==> src/rtl/bster_pkg.sv <==
// Shared types and command-layout constants for the bster core.
package bster_pkg;

    typedef enum logic [3:0] {
        OP_INSERT = 4'd1,
        OP_DELETE = 4'd2,
        OP_SEARCH = 4'd3
    } op_e;

    localparam int OP_LSB   = 0;
    localparam int OP_W     = 4;
    localparam int RSV_LSB  = 4;
    localparam int RSV_W    = 4;
    localparam int TAG_LSB  = 8;
    localparam int KEY_LSB  = 16;
    localparam int DATA_LSB = 48;
    localparam int CMD_USED = 112;

    localparam logic [3:0] STS_BAD_OPCODE = 4'hE;

    typedef enum logic [1:0] {
        IDLE,
        ISSUE,
        REJECT
    } state_e;

    function automatic logic is_legal_op(input logic [3:0] op);
        return (op == OP_INSERT) || (op == OP_DELETE) || (op == OP_SEARCH);
    endfunction

endpackage

==> src/rtl/bster_sync_fifo.sv <==
// Single-clock FIFO with extra-MSB pointers so full and empty are unambiguous.
module bster_sync_fifo #(
    parameter int WIDTH = 128,
    parameter int DEPTH = 4
) (
    input  logic                       clk,
    input  logic                       rst_n,
    input  logic                       push,
    input  logic                       pop,
    input  logic                       flush,
    input  logic [WIDTH-1:0]           wdata,
    output logic [WIDTH-1:0]           rdata,
    output logic                       full,
    output logic                       empty,
    output logic [$clog2(DEPTH):0]     level
);

    localparam int AW = $clog2(DEPTH);

    logic [WIDTH-1:0] mem [DEPTH];
    logic [AW:0]      wptr;
    logic [AW:0]      rptr;
    logic             do_push;
    logic             do_pop;

    // A flush wins over a same-cycle push so the discarded state is truly empty.
    assign do_push = push & ~full & ~flush;
    assign do_pop  = pop & ~empty & ~flush;

    always_ff @(posedge clk or negedge rst_n) begin
        if (!rst_n) begin
            wptr <= '0;
            rptr <= '0;
        end else if (flush) begin
            wptr <= '0;
            rptr <= '0;
        end else begin
            if (do_push) wptr <= wptr + 1'b1;
            if (do_pop)  rptr <= rptr + 1'b1;
        end
    end

    always_ff @(posedge clk) begin
        if (do_push) mem[wptr[AW-1:0]] <= wdata;
    end

    assign rdata = mem[rptr[AW-1:0]];
    assign empty = (wptr == rptr);
    assign full  = (wptr[AW] != rptr[AW]) && (wptr[AW-1:0] == rptr[AW-1:0]);
    assign level = wptr - rptr;

endmodule

==> src/rtl/bster_cmd_ingress.sv <==
// Command front-end: buffers raw commands, decodes them, and issues legal ones
// to the tree engine while answering illegal opcodes on the status stream.
module bster_cmd_ingress
    import bster_pkg::*;
#(
    parameter int CMD_WIDTH  = 128,
    parameter int STS_WIDTH  = 8,
    parameter int KEY_WIDTH  = 32,
    parameter int DATA_WIDTH = 64,
    parameter int TAG_WIDTH  = 8,
    parameter int FIFO_DEPTH = 4
) (
    input  logic                          aclk,
    input  logic                          aresetn,
    input  logic                          csr_enable,
    input  logic                          csr_flush,
    input  logic                          cmd_tvalid,
    output logic                          cmd_tready,
    input  logic [CMD_WIDTH-1:0]          cmd_tdata,
    output logic                          eng_valid,
    input  logic                          eng_ready,
    output logic [1:0]                    eng_op,
    output logic [TAG_WIDTH-1:0]          eng_tag,
    output logic [KEY_WIDTH-1:0]          eng_key,
    output logic [DATA_WIDTH-1:0]         eng_data,
    output logic                          sts_tvalid,
    input  logic                          sts_tready,
    output logic [STS_WIDTH-1:0]          sts_tdata,
    output logic [31:0]                   cnt_accepted,
    output logic [31:0]                   cnt_rejected,
    output logic [$clog2(FIFO_DEPTH):0]   fifo_level
);

    localparam logic [31:0] CNT_MAX = 32'hFFFF_FFFF;

    state_e                state;
    state_e                state_next;
    logic                  fifo_full;
    logic                  fifo_empty;
    logic [CMD_WIDTH-1:0]  head;
    logic [3:0]            head_op;
    logic                  push;
    logic                  done;
    logic                  load;
    logic [1:0]            op_q;
    logic [TAG_WIDTH-1:0]  tag_q;
    logic [KEY_WIDTH-1:0]  key_q;
    logic [DATA_WIDTH-1:0] data_q;
    logic [STS_WIDTH-1:0]  sts_q;
    logic                  unused_bits;

    assign cmd_tready = csr_enable & ~fifo_full;
    assign push       = cmd_tvalid & cmd_tready;
    assign head_op    = head[OP_LSB +: OP_W];
    assign done       = ((state == ISSUE) & eng_ready) | ((state == REJECT) & sts_tready);
    // A flush cycle never pops: the buffered commands are being discarded.
    assign load       = ~csr_flush & ~fifo_empty & ((state == IDLE) | done);
    assign unused_bits = ^{head[RSV_LSB +: RSV_W], head[CMD_WIDTH-1:CMD_USED]};

    bster_sync_fifo #(
        .WIDTH (CMD_WIDTH),
        .DEPTH (FIFO_DEPTH)
    ) u_fifo (
        .clk   (aclk),
        .rst_n (aresetn),
        .push  (push),
        .pop   (load),
        .flush (csr_flush),
        .wdata (cmd_tdata),
        .rdata (head),
        .full  (fifo_full),
        .empty (fifo_empty),
        .level (fifo_level)
    );

    always_ff @(posedge aclk or negedge aresetn) begin
        if (!aresetn) state <= IDLE;
        else          state <= state_next;
    end

    always_comb begin
        state_next = state;
        if (load)      state_next = is_legal_op(head_op) ? ISSUE : REJECT;
        else if (done) state_next = IDLE;
    end

    always_comb begin
        eng_valid  = 1'b0;
        sts_tvalid = 1'b0;
        case (state)
            ISSUE:   eng_valid  = 1'b1;
            REJECT:  sts_tvalid = 1'b1;
            default: ;
        endcase
    end

    always_ff @(posedge aclk or negedge aresetn) begin
        if (!aresetn) begin
            op_q   <= '0;
            tag_q  <= '0;
            key_q  <= '0;
            data_q <= '0;
            sts_q  <= '0;
        end else if (load) begin
            op_q   <= head_op[1:0];
            tag_q  <= head[TAG_LSB +: TAG_WIDTH];
            key_q  <= head[KEY_LSB +: KEY_WIDTH];
            data_q <= head[DATA_LSB +: DATA_WIDTH];
            sts_q  <= STS_WIDTH'({STS_BAD_OPCODE, head_op});
        end
    end

    assign eng_op    = op_q;
    assign eng_tag   = tag_q;
    assign eng_key   = key_q;
    assign eng_data  = data_q;
    assign sts_tdata = sts_q;

    always_ff @(posedge aclk or negedge aresetn) begin
        if (!aresetn) begin
            cnt_accepted <= '0;
            cnt_rejected <= '0;
        end else begin
            if (eng_valid && eng_ready && cnt_accepted != CNT_MAX)
                cnt_accepted <= cnt_accepted + 32'd1;
            if (sts_tvalid && sts_tready && cnt_rejected != CNT_MAX)
                cnt_rejected <= cnt_rejected + 32'd1;
        end
    end

endmodule

==> config.mk <==
export PLATFORM = ihp-sg13g2
export DESIGN_NAME = bster_cmd_ingress
export DESIGN_NICKNAME = d
export VERILOG_FILES = /design/src/rtl/bster_pkg.sv /design/src/rtl/bster_sync_fifo.sv /design/src/rtl/bster_cmd_ingress.sv
export SDC_FILE = /design/constraint.sdc
export NUM_CORES = 1
export LEC_CHECK = 0
export ABC_CLOCK_PERIOD_IN_PS = 1400
export BUFFER_PORTS_ARGS = -buffer_cell sg13g2_buf_2
export CAP_MARGIN = 10
export CORE_AREA = 24 24 387 571
export CTS_CLUSTER_DIAMETER = 50
export CTS_CLUSTER_SIZE = 4
export DETAILED_ROUTE_END_ITERATION = 10
export DIE_AREA = 0 0 411 595
export GPL_TIMING_DRIVEN = 0
export PLACE_DENSITY = 0.39
export SKIP_CTS_REPAIR_TIMING = 1
export SLEW_MARGIN = 40
export SYNTH_ARGS = -nofsm -noshare
export SYNTH_HDL_FRONTEND = slang
export SYNTH_SLANG_ARGS = --single-unit
==> constraint.sdc <==
create_clock -name aclk -period 1.4 [get_ports aclk]
set_input_delay 0.35 -clock aclk [delete_from_list [all_inputs] [get_ports aclk]]
set_output_delay 0.35 -clock aclk [all_outputs]
set_load 0.02 [all_outputs]
==> impl_metrics.tcl, run 1 <==
set metrics [dict create \
    critPathKind "flop to output port" \
    synth_mux_area_frac 0.286 \
    final.setup.worst_slack_ps -328 \
    drv_fanout 2 \
    gp_congestion 0.546 \
    cpMaxStageDelayCell "dfrbpq_1" \
    vdd_drop_max_uv 19700 \
    core_area_um2 198000 \
    skew_ps 10.4 \
    syn_area_per_cell_um2 29.1 \
    syn-instance-count 1690 \
    r2r_start "u_fifo.rptr[1]" \
    fmax_mhz 579 \
    ios 319 \
    yosysSeqAreaShare 0.611 \
    viasPerCell 5.74 \
    cts_made_buffers 207 \
    grt_max_degree 17 \
    grt_setup_unrepaired "true" \
    path_clk_slew_ps 20 \
    crit_fanout 3 \
    antenna_found_initial 0 \
    clockBufferDepth 4 \
    clkLatencyLatePin_ps 420 \
    placementRows 144 \
    start_kind "flop" \
    io_buffers 296 \
    cap_viol_max_count 0 \
    wl_per_cell_um 42.6 \
    start_util 0.249 \
    finalSetupTns_ps -96600 \
    relSlewSlack 0.799 \
    nFillCells 12150 \
    violations "fanout limit, setup timing" \
    worst-path-buf-inv 6 \
    worst_pin_slew_ps 503 \
    critPathMaxStageDelay_ps 180 \
    hold_viol 0 \
    power.leakage_nw 8770 \
    grt_pass1_vias 18016 \
    metal2_length_mm 65.0 \
    metal4_length_um 274 \
    synth_top_cell_by_area "dfrbpq_1" \
    final_nets 2893 \
    setup_viol 578 \
    synth_top_flop_cell "dfrbpq_1" \
    yosysWarnings 1 \
    crit_arrival_ps 1380 \
    synth_most_common_cell "dfrbpq_1" \
    cpLargestDelayFamily "buffers and inverters" \
    synth_seq_cells 613 \
    crit_path_start "u_fifo.rptr[1]" \
    syn-cell-area_um2 49100 \
    synth_top_cell_area_share 0.611 \
    tap_cells 0 \
    ant_nets 0 \
    cts_root_buf "buf_16" \
    synth_commonest_cells "dfrbpq_1 (613), mux2_1 (547), mux4_1 (108)" \
    yosys.area_share.simple 0.0360 \
    hp-class "input pin to flop" \
    vias 15902 \
    status "complete, but fails checks" \
    layout-drive-gt1-share 0.257 \
    yosysUniqueCellTypes 37 \
    cts-htree-levels 5 \
    routed_wl_mm 118 \
    crit_chain "buf_8, buf_16, buf_16, buf_16, buf_16, o21ai_1, xor2_1, buf_2" \
    dp_hpwl_mm 88.9 \
    hold_slack_ps 100 \
    die_w_um 411 \
    dieArea_um2 245000 \
    wl_metal3_mm 52.9 \
    slew_viol_final 0 \
    dr.pass1.iters 4 \
    drc 0 \
    drt_iter0_drc 485 \
    grt_overflow 0 \
    syn_to_final_growth_pct 36.0 \
    grt_usage 0.0625 \
    required_ps 1050 \
    hold_start "csr_flush" \
    power.density_nw_per_um2 1070 \
    synth_comb_area_leader "multiplexers" \
    cts_tree "done" \
    synthXorXnorAreaFrac 0.0151 \
    synth_compound_area_frac 0.00576 \
    die_height_um 595 \
    finalCriticalPeriod_ps 1730 \
    cts.sinks 613 \
    period_share 1.23 \
    synth.area.top_cells "dfrbpq_1 (61%), mux2_1 (20%), mux4_1 (8.4%), buf_16 (1.2%), buf_8 (1.2%)" \
    crit_path_end_kind "output port" \
    critPathMostFrequentCell "buf_16" \
    grt_pass1_wl_mm 166 \
]
==> state kept, by name, summed over array words and instances, names as in the netlist <==
name          cells
eng_op            1
cnt_accepted     32
u_fifo.rptr       3
u_fifo.wptr       3
eng_key          32
eng_tag           8
state             2
sts_tdata         4
u_fifo.mem      432
cnt_rejected     32
eng_data         64
==> power breakdown <==
group	internal, mW	switching (mW)
Clock	21.7	7.75
Sequential	29.1	1.46
Combinational	6.78	4.83
==> layout by cell type (no fill, tap or decap), drive strengths merged <==
| cell | n |
|---|---|
| a21o | 3 |
| nor2 | 26 |
| nor4 | 10 |
| and2 | 13 |
| a221oi | 1 |
| buf | 779 |
| nand2 | 33 |
| and4 | 7 |
| o21ai | 13 |
| or3 | 2 |
| nand3b | 2 |
| xor2 | 15 |
| inv | 29 |
| nand2b | 8 |
| or4 | 3 |
| tielo | 1 |
| and3 | 5 |
| nand4 | 28 |
| antennanp | 1 |
| xnor2 | 36 |
| dfrbpq | 613 |
| a22oi | 2 |
| mux2 | 547 |
| or2 | 4 |
| nor3 | 15 |
| nand3 | 22 |
| mux4 | 108 |
| tiehi | 432 |
| nor2b | 3 |
| a21oi | 10 |
==> per-stage QoR <==
stage / util / power [mW] / area (um2) / cells / worst slack, ps
after floorplan: - / 37.9 / 52300 / 2121 / 2.03
after global placement: 0.278 / 41.9 / 54900 / 2417 / -2370
after detailed placement: 0.282 / 42.1 / 55800 / 2531 / -1250
after CTS: 0.331 / 71.8 / 65300 / 2752 / -1290
after global routing: 0.338 / 74.2 / 66800 / 2770 / -460
final: 0.338 / 71.6 / 66800 / 2771 / -328
==> kinds of logic (layout without fill, tap and decap cells) <==
family | count (synthesis) | count (layout)
AOI/OAI and AO/OA | 29 | 29
xor gates and xnor gates | 51 | 51
buffers and inverters | 159 | 808
DFF | 613 | 613
muxes | 655 | 655
other | 2 | 434
and+or+nand+nor | 181 | 181
==> metal layers <==
layer   vias up  global-route usage  share of wire
Metal3       43               0.102           0.45
Metal5        -                   0       0.000093
Metal4        6                   0         0.0023
Metal1     8571                   -              -
Metal2     7282               0.153           0.55
==> layout make-up <==
type	instances	area (um2)	share of cell area
antenna	1	5.44	0.0000815
buffer	142	2560	0.0383
clock buffer	209	9480	0.142
clock inverter	12	78.0	0.00117
inverter	17	92.5	0.00139
multi-input combinational	916	16800	0.252
sequential	613	30000	0.450
tie	433	3140	0.0470
timing repair buffer	428	4580	0.0685
==> final timing paths <==
check | cells past startpoint | end | slack (ps)
worst max-delay path | 8 | fifo_level[2] | -330
worst min-delay path | 2 | u_fifo.wptr[2] | 100
worst max register to register | 11 | u_fifo.mem[3][12] | -320
worst min register to register | 1 | cnt_rejected[17] | 290
max in group asynchronous | 5 | eng_data[40] | -70
min in group asynchronous | 3 | cnt_accepted[31] | 620
Power figures use the tool's default switching activity.
==> run 2: changes to the inputs <==
Settings changed: ABC_CLOCK_PERIOD_IN_PS 1400 to 1700, PLACE_DENSITY 0.39 to 0.38.
Clock period 1.4 ns to 1.7 ns, I/O delays scaled along.
==> impl_metrics.tcl, run 2 (synthesis results as in run 1) <==
set metrics [dict create \
    design_area_um2 67100 \
    setup_viol 0 \
    tap_cells 0 \
    start_util 0.249 \
    start_kind "flop" \
    period_share 0.990 \
    drc 0 \
    routed_wl_mm 118 \
    placementRows 144 \
    power.leakage_nw 8750 \
    cap_viol_max_count 0 \
    final_cell_mix "dfrbpq_1 (610), mux2_1 (547), tiehi (432)" \
    dieArea_um2 245000 \
    routed.top_layer "Metal5" \
    hp-class "input pin to flop" \
    r2r_setup_slack_ps 30 \
    fmax_mhz 594 \
    vias 16086 \
    crit_arrival_ps 1260 \
    final_common_cell "dfrbpq_1" \
    place_inst 2532 \
    worst_pin_slew_ps 499 \
    crit_path_end_kind "output port" \
    syn_to_final_growth_pct 36.7 \
    wl_metal3_mm 53.3 \
    metal4_length_um 241 \
    hold_viol 0 \
    crit_fanout 4 \
    antenna_found_initial 2 \
    drv_fanout 1 \
    drt_iter0_drc 505 \
    critPathKind "flop to output port" \
    placed_area_um2 55800 \
    critPathMostFrequentCell "buf_2" \
    vdd_drop_max_uv 9940 \
    cts_tree "done" \
    crit_path_start "u_fifo.wptr[1]" \
    dp_hpwl_mm 87.7 \
    rr_endpoint "u_fifo.mem[2][95]" \
    cts_made_buffers 209 \
    dp_slack_ps -921 \
    gp_congestion 0.537 \
    grt_overflow 0 \
    worstRegToRegCells 12 \
    slew_viol_final 0 \
    clockBufferDepth 4 \
    ios 319 \
    skew_ps 16.9 \
    wl_per_cell_um 42.1 \
    grt_max_degree 17 \
    cts.sinks 613 \
    relSlewSlack 0.801 \
    clkLatencyLatePin_ps 420 \
    cpMaxStageDelayCell "dfrbpq_2" \
    path_clk_slew_ps 20 \
    viasPerCell 5.75 \
    core_area_um2 198000 \
    io_buffers 296 \
    diodes 0 \
    r2r_start "u_fifo.wptr[0]" \
    largest_reg_flops 432 \
    final.setup.worst_slack_ps 16.2 \
    endpoint "cmd_tready" \
    metal2_length_mm 64.2 \
    power_mw 58.9 \
    ant_nets 0 \
    grt_setup_unrepaired "true" \
    layout-drive-gt1-share 0.252 \
    grt_usage 0.0623 \
    final_nets 2916 \
    die_height_um 595 \
    status "complete, but fails checks" \
    crit_chain "buf_16, xor2_1, nor3_2, buf_2, nor2b_1, buf_2" \
    cts-htree-levels 5 \
    die_w_um 411 \
    final_cell_count_no_fill 2798 \
    grt_pass1_vias 18096 \
    violations "fanout limit" \
    dr.pass1.iters 4 \
    cts_root_buf "buf_16" \
    finalCriticalPeriod_ps 1680 \
    power.density_nw_per_um2 877 \
    grt_pass1_wl_mm 165 \
    hold_start "cmd_tdata[98]" \
    required_ps 1270 \
    critPathMaxStageDelay_ps 200 \
]
run 2: report_power, final:
group | switching, mW | total, mW | internal [mW]
registers | 1.19 | 25.2 | 24.0
logic | 3.95 | 9.43 | 5.48
clock network | 6.38 | 24.2 | 17.9
run 2: worst min path at each step:
stage / to / slack [ps] / depth (start not counted)
after floorplan: u_fifo.mem[2][100] / 300 / 1
after global routing: u_fifo.mem[1][91] / 40 / 2
final: u_fifo.mem[1][98] / 220 / 2
after global placement: cnt_rejected[17] / 290 / 1
after CTS: u_fifo.mem[1][101] / 60 / 2
after detailed placement: cnt_rejected[17] / 290 / 1
run 2: per-stage QoR:
stage                     hold WS (ps)   util  setup TNS [ps]
after floorplan                    299      -               0
after global placement             292  0.278         -362640
after detailed placement           291  0.282         -237810
after CTS                         61.5  0.331         -222440
after global routing              44.1  0.340           -4720
final                              222  0.340               0
run 2: layout make-up:
cell class	count	area [um2]
plain buffers	138	2360
clock buffers	209	9480
clock inverters	19	118
fillers	12139	130000
inverters	17	92.5
multi-input cells	916	16800
flip-flops and latches	613	30000
tie cells	433	3140
repair buffers	453	5070
run 2: critical path, delay by kind of cell (launching register included):
kind,cells,cell delay [ps]
and+or+nand+nor,2,220
xor gates and xnor gates,1,130
DFF,1,200
buffers and inverters,3,320
run 2: per-layer routing:
| metal | global-route usage | vias to the layer above |
|---|---|---|
| Metal5 | 0 | - |
| Metal4 | 0.000205 | 2 |
| Metal3 | 0.103 | 36 |
| Metal2 | 0.150 | 7424 |
| Metal1 | - | 8624 |
==> run 3: changes to the inputs <==
Settings changed: ABC_CLOCK_PERIOD_IN_PS 1700 to 1500, CTS_BUF_LIST set to sg13g2_buf_4, PLACE_DENSITY 0.38 to 0.39.
Clock period 1.7 ns to 1.5 ns, I/O delays scaled along.
==> impl_metrics.tcl, run 3 (synthesis results as in run 1) <==
set metrics [dict create \
    syn_to_final_growth_pct 29.7 \
    slew_viol_final 0 \
    violations "fanout limit, setup timing" \
    dr.pass1.iters 4 \
    viasPerCell 5.60 \
    io_buffers 296 \
    crit_path_end_kind "flop" \
    seqPwrFrac 0.576 \
    place_inst 2534 \
    grt_pass1_vias 18189 \
    final.setup.worst_slack_ps -485 \
    grt_max_degree 17 \
    clockBufferDepth 4 \
    cap_viol_max_count 0 \
    core_area_um2 198000 \
    vdd_drop_max_uv 11000 \
    routed_wl_mm 117 \
    status "complete, but fails checks" \
    tap_cells 0 \
    dieArea_um2 245000 \
    final_common_cell "dfrbpq_1" \
    fmax_mhz 504 \
    skew_ps 16.4 \
    vias 16404 \
    finalCriticalPeriod_ps 1980 \
    gp_congestion 0.552 \
    hold_slack_ps 143 \
    p_switching_mw 10.4 \
    layout-drive-gt1-share 0.248 \
    drc 0 \
    diodes 0 \
    die_height_um 595 \
    clockPowerShare 0.195 \
    relSlewSlack 0.807 \
    cts_root_buf "buf_4" \
    clkLatencyLatePin_ps 630 \
    hp-class "input pin to flop" \
    start_util 0.249 \
    drv_fanout 1 \
    critPathKind "flop to flop" \
    final_util 0.323 \
    final_nets 3048 \
    pwr-share-comb 0.229 \
    ant_nets 0 \
    cts.sinks 613 \
    grt_setup_unrepaired "true" \
    setup_viol 554 \
    largest_reg_flops 432 \
    grt_usage 0.0618 \
    intPower_mw 38.9 \
    period_share 1.32 \
    cts_made_buffers 208 \
    crit_fanout 8 \
    grt_overflow 0 \
    dp_hpwl_mm 88.1 \
    drt_iter0_drc 555 \
    grt_pass1_wl_mm 164 \
    hold_viol 0 \
    required_ps 1990 \
    placed_area_um2 55800 \
    dp_slack_ps -1110 \
    final_cell_count_no_fill 2928 \
    antenna_found_initial 4 \
    holdPathStages 5 \
    worstRegToRegCells 17 \
    die_w_um 411 \
    power.share.switching 0.211 \
    design_area_um2 63700 \
    crit_arrival_ps 2480 \
    path_clk_slew_ps 40 \
    worst_pin_slew_ps 483 \
    power.leakage_nw 8820 \
    placementRows 144 \
    cts_tree "done" \
    start_kind "flop" \
    wl_per_cell_um 40.0 \
    ios 319 \
    final_cell_mix "dfrbpq_1 (611), mux2_1 (547), tiehi (432)" \
    power.density_nw_per_um2 775 \
    cts-htree-levels 5 \
]
==> run 3: cell types whose count changed in the layout (fill, tap and decap cells not counted), moves of 2 or more <==
cell / previous run / this run
buf_1: 120 / 116
buf_16: 242 / 56
buf_4: 32 / 225
buf_8: 63 / 81
dlygate4sd3_1: 0 / 113
inv_1: 28 / 26
==> run 3: per-layer routing <==
layer / wire length (um) / share of wire / global-route usage / vias up
Metal1: - / - / - / 8846
Metal2: 63100 / 0.54 / 0.146 / 7476
Metal3: 53800 / 0.46 / 0.105 / 72
Metal4: 280 / 0.0024 / 0.000358 / 10
Metal5: 69 / 0.00059 / 0 / -
==> run 3: metrics by stage <==
stage	setup TNS (ps)	total power, mW
final	-108320	49.4
after global routing	-177550	51.8
after CTS	-326300	49.0
after detailed placement	-371310	39.3
after global placement	-436100	39.0
after floorplan	0	35.3
==> run 3: cell type report <==
class                   count  area [um2]
fillers                 12480      134000
repair buffers            584        7740
plain buffers             140        2730
clock inverters            16        99.8
multi-input cells         916       16800
clock buffers             209        3030
flip-flops and latches    613       30000
tie cells                 433        3140
inverters                  17        92.5
==> run 3: power by group through the flow <==
stage               registers (mW)  clock network [mW]  logic (mW)
floorplan                     29.0                   0        6.33
finish                        28.4                9.65        11.3
global placement              28.7                   0        10.3
global route                  28.8                10.8        12.2
detailed placement            28.8                   0        10.5
CTS                           28.5                9.90        10.6
==> run 3: critical path: stages, from the launching register on <==
cell	delay [ps]
dfrbpq_2	190
buf_8	70
buf_1	80
buf_8	80
xor2_1	170
nor3_2	110
buf_8	100
buf_1	70
nor4_2	150
buf_8	170
buf_16	90
buf_2	70
buf_8	70
buf_8	60
buf_8	60
buf_16	70
buf_16	70
mux2_1	160
==> run 3: path summary, 6_finish.rpt <==
kind / from / end / slack [ps]
max: u_fifo.rptr[1] / u_fifo.mem[2][24] / -480
min: csr_enable / u_fifo.wptr[0] / 140
max reg2reg: u_fifo.rptr[1] / u_fifo.mem[2][24] / -480
min reg2reg: cnt_accepted[25] / cnt_accepted[25] / 300
max in group asynchronous: aresetn / eng_data[9] / 90
min in group asynchronous: aresetn / eng_data[48] / 270
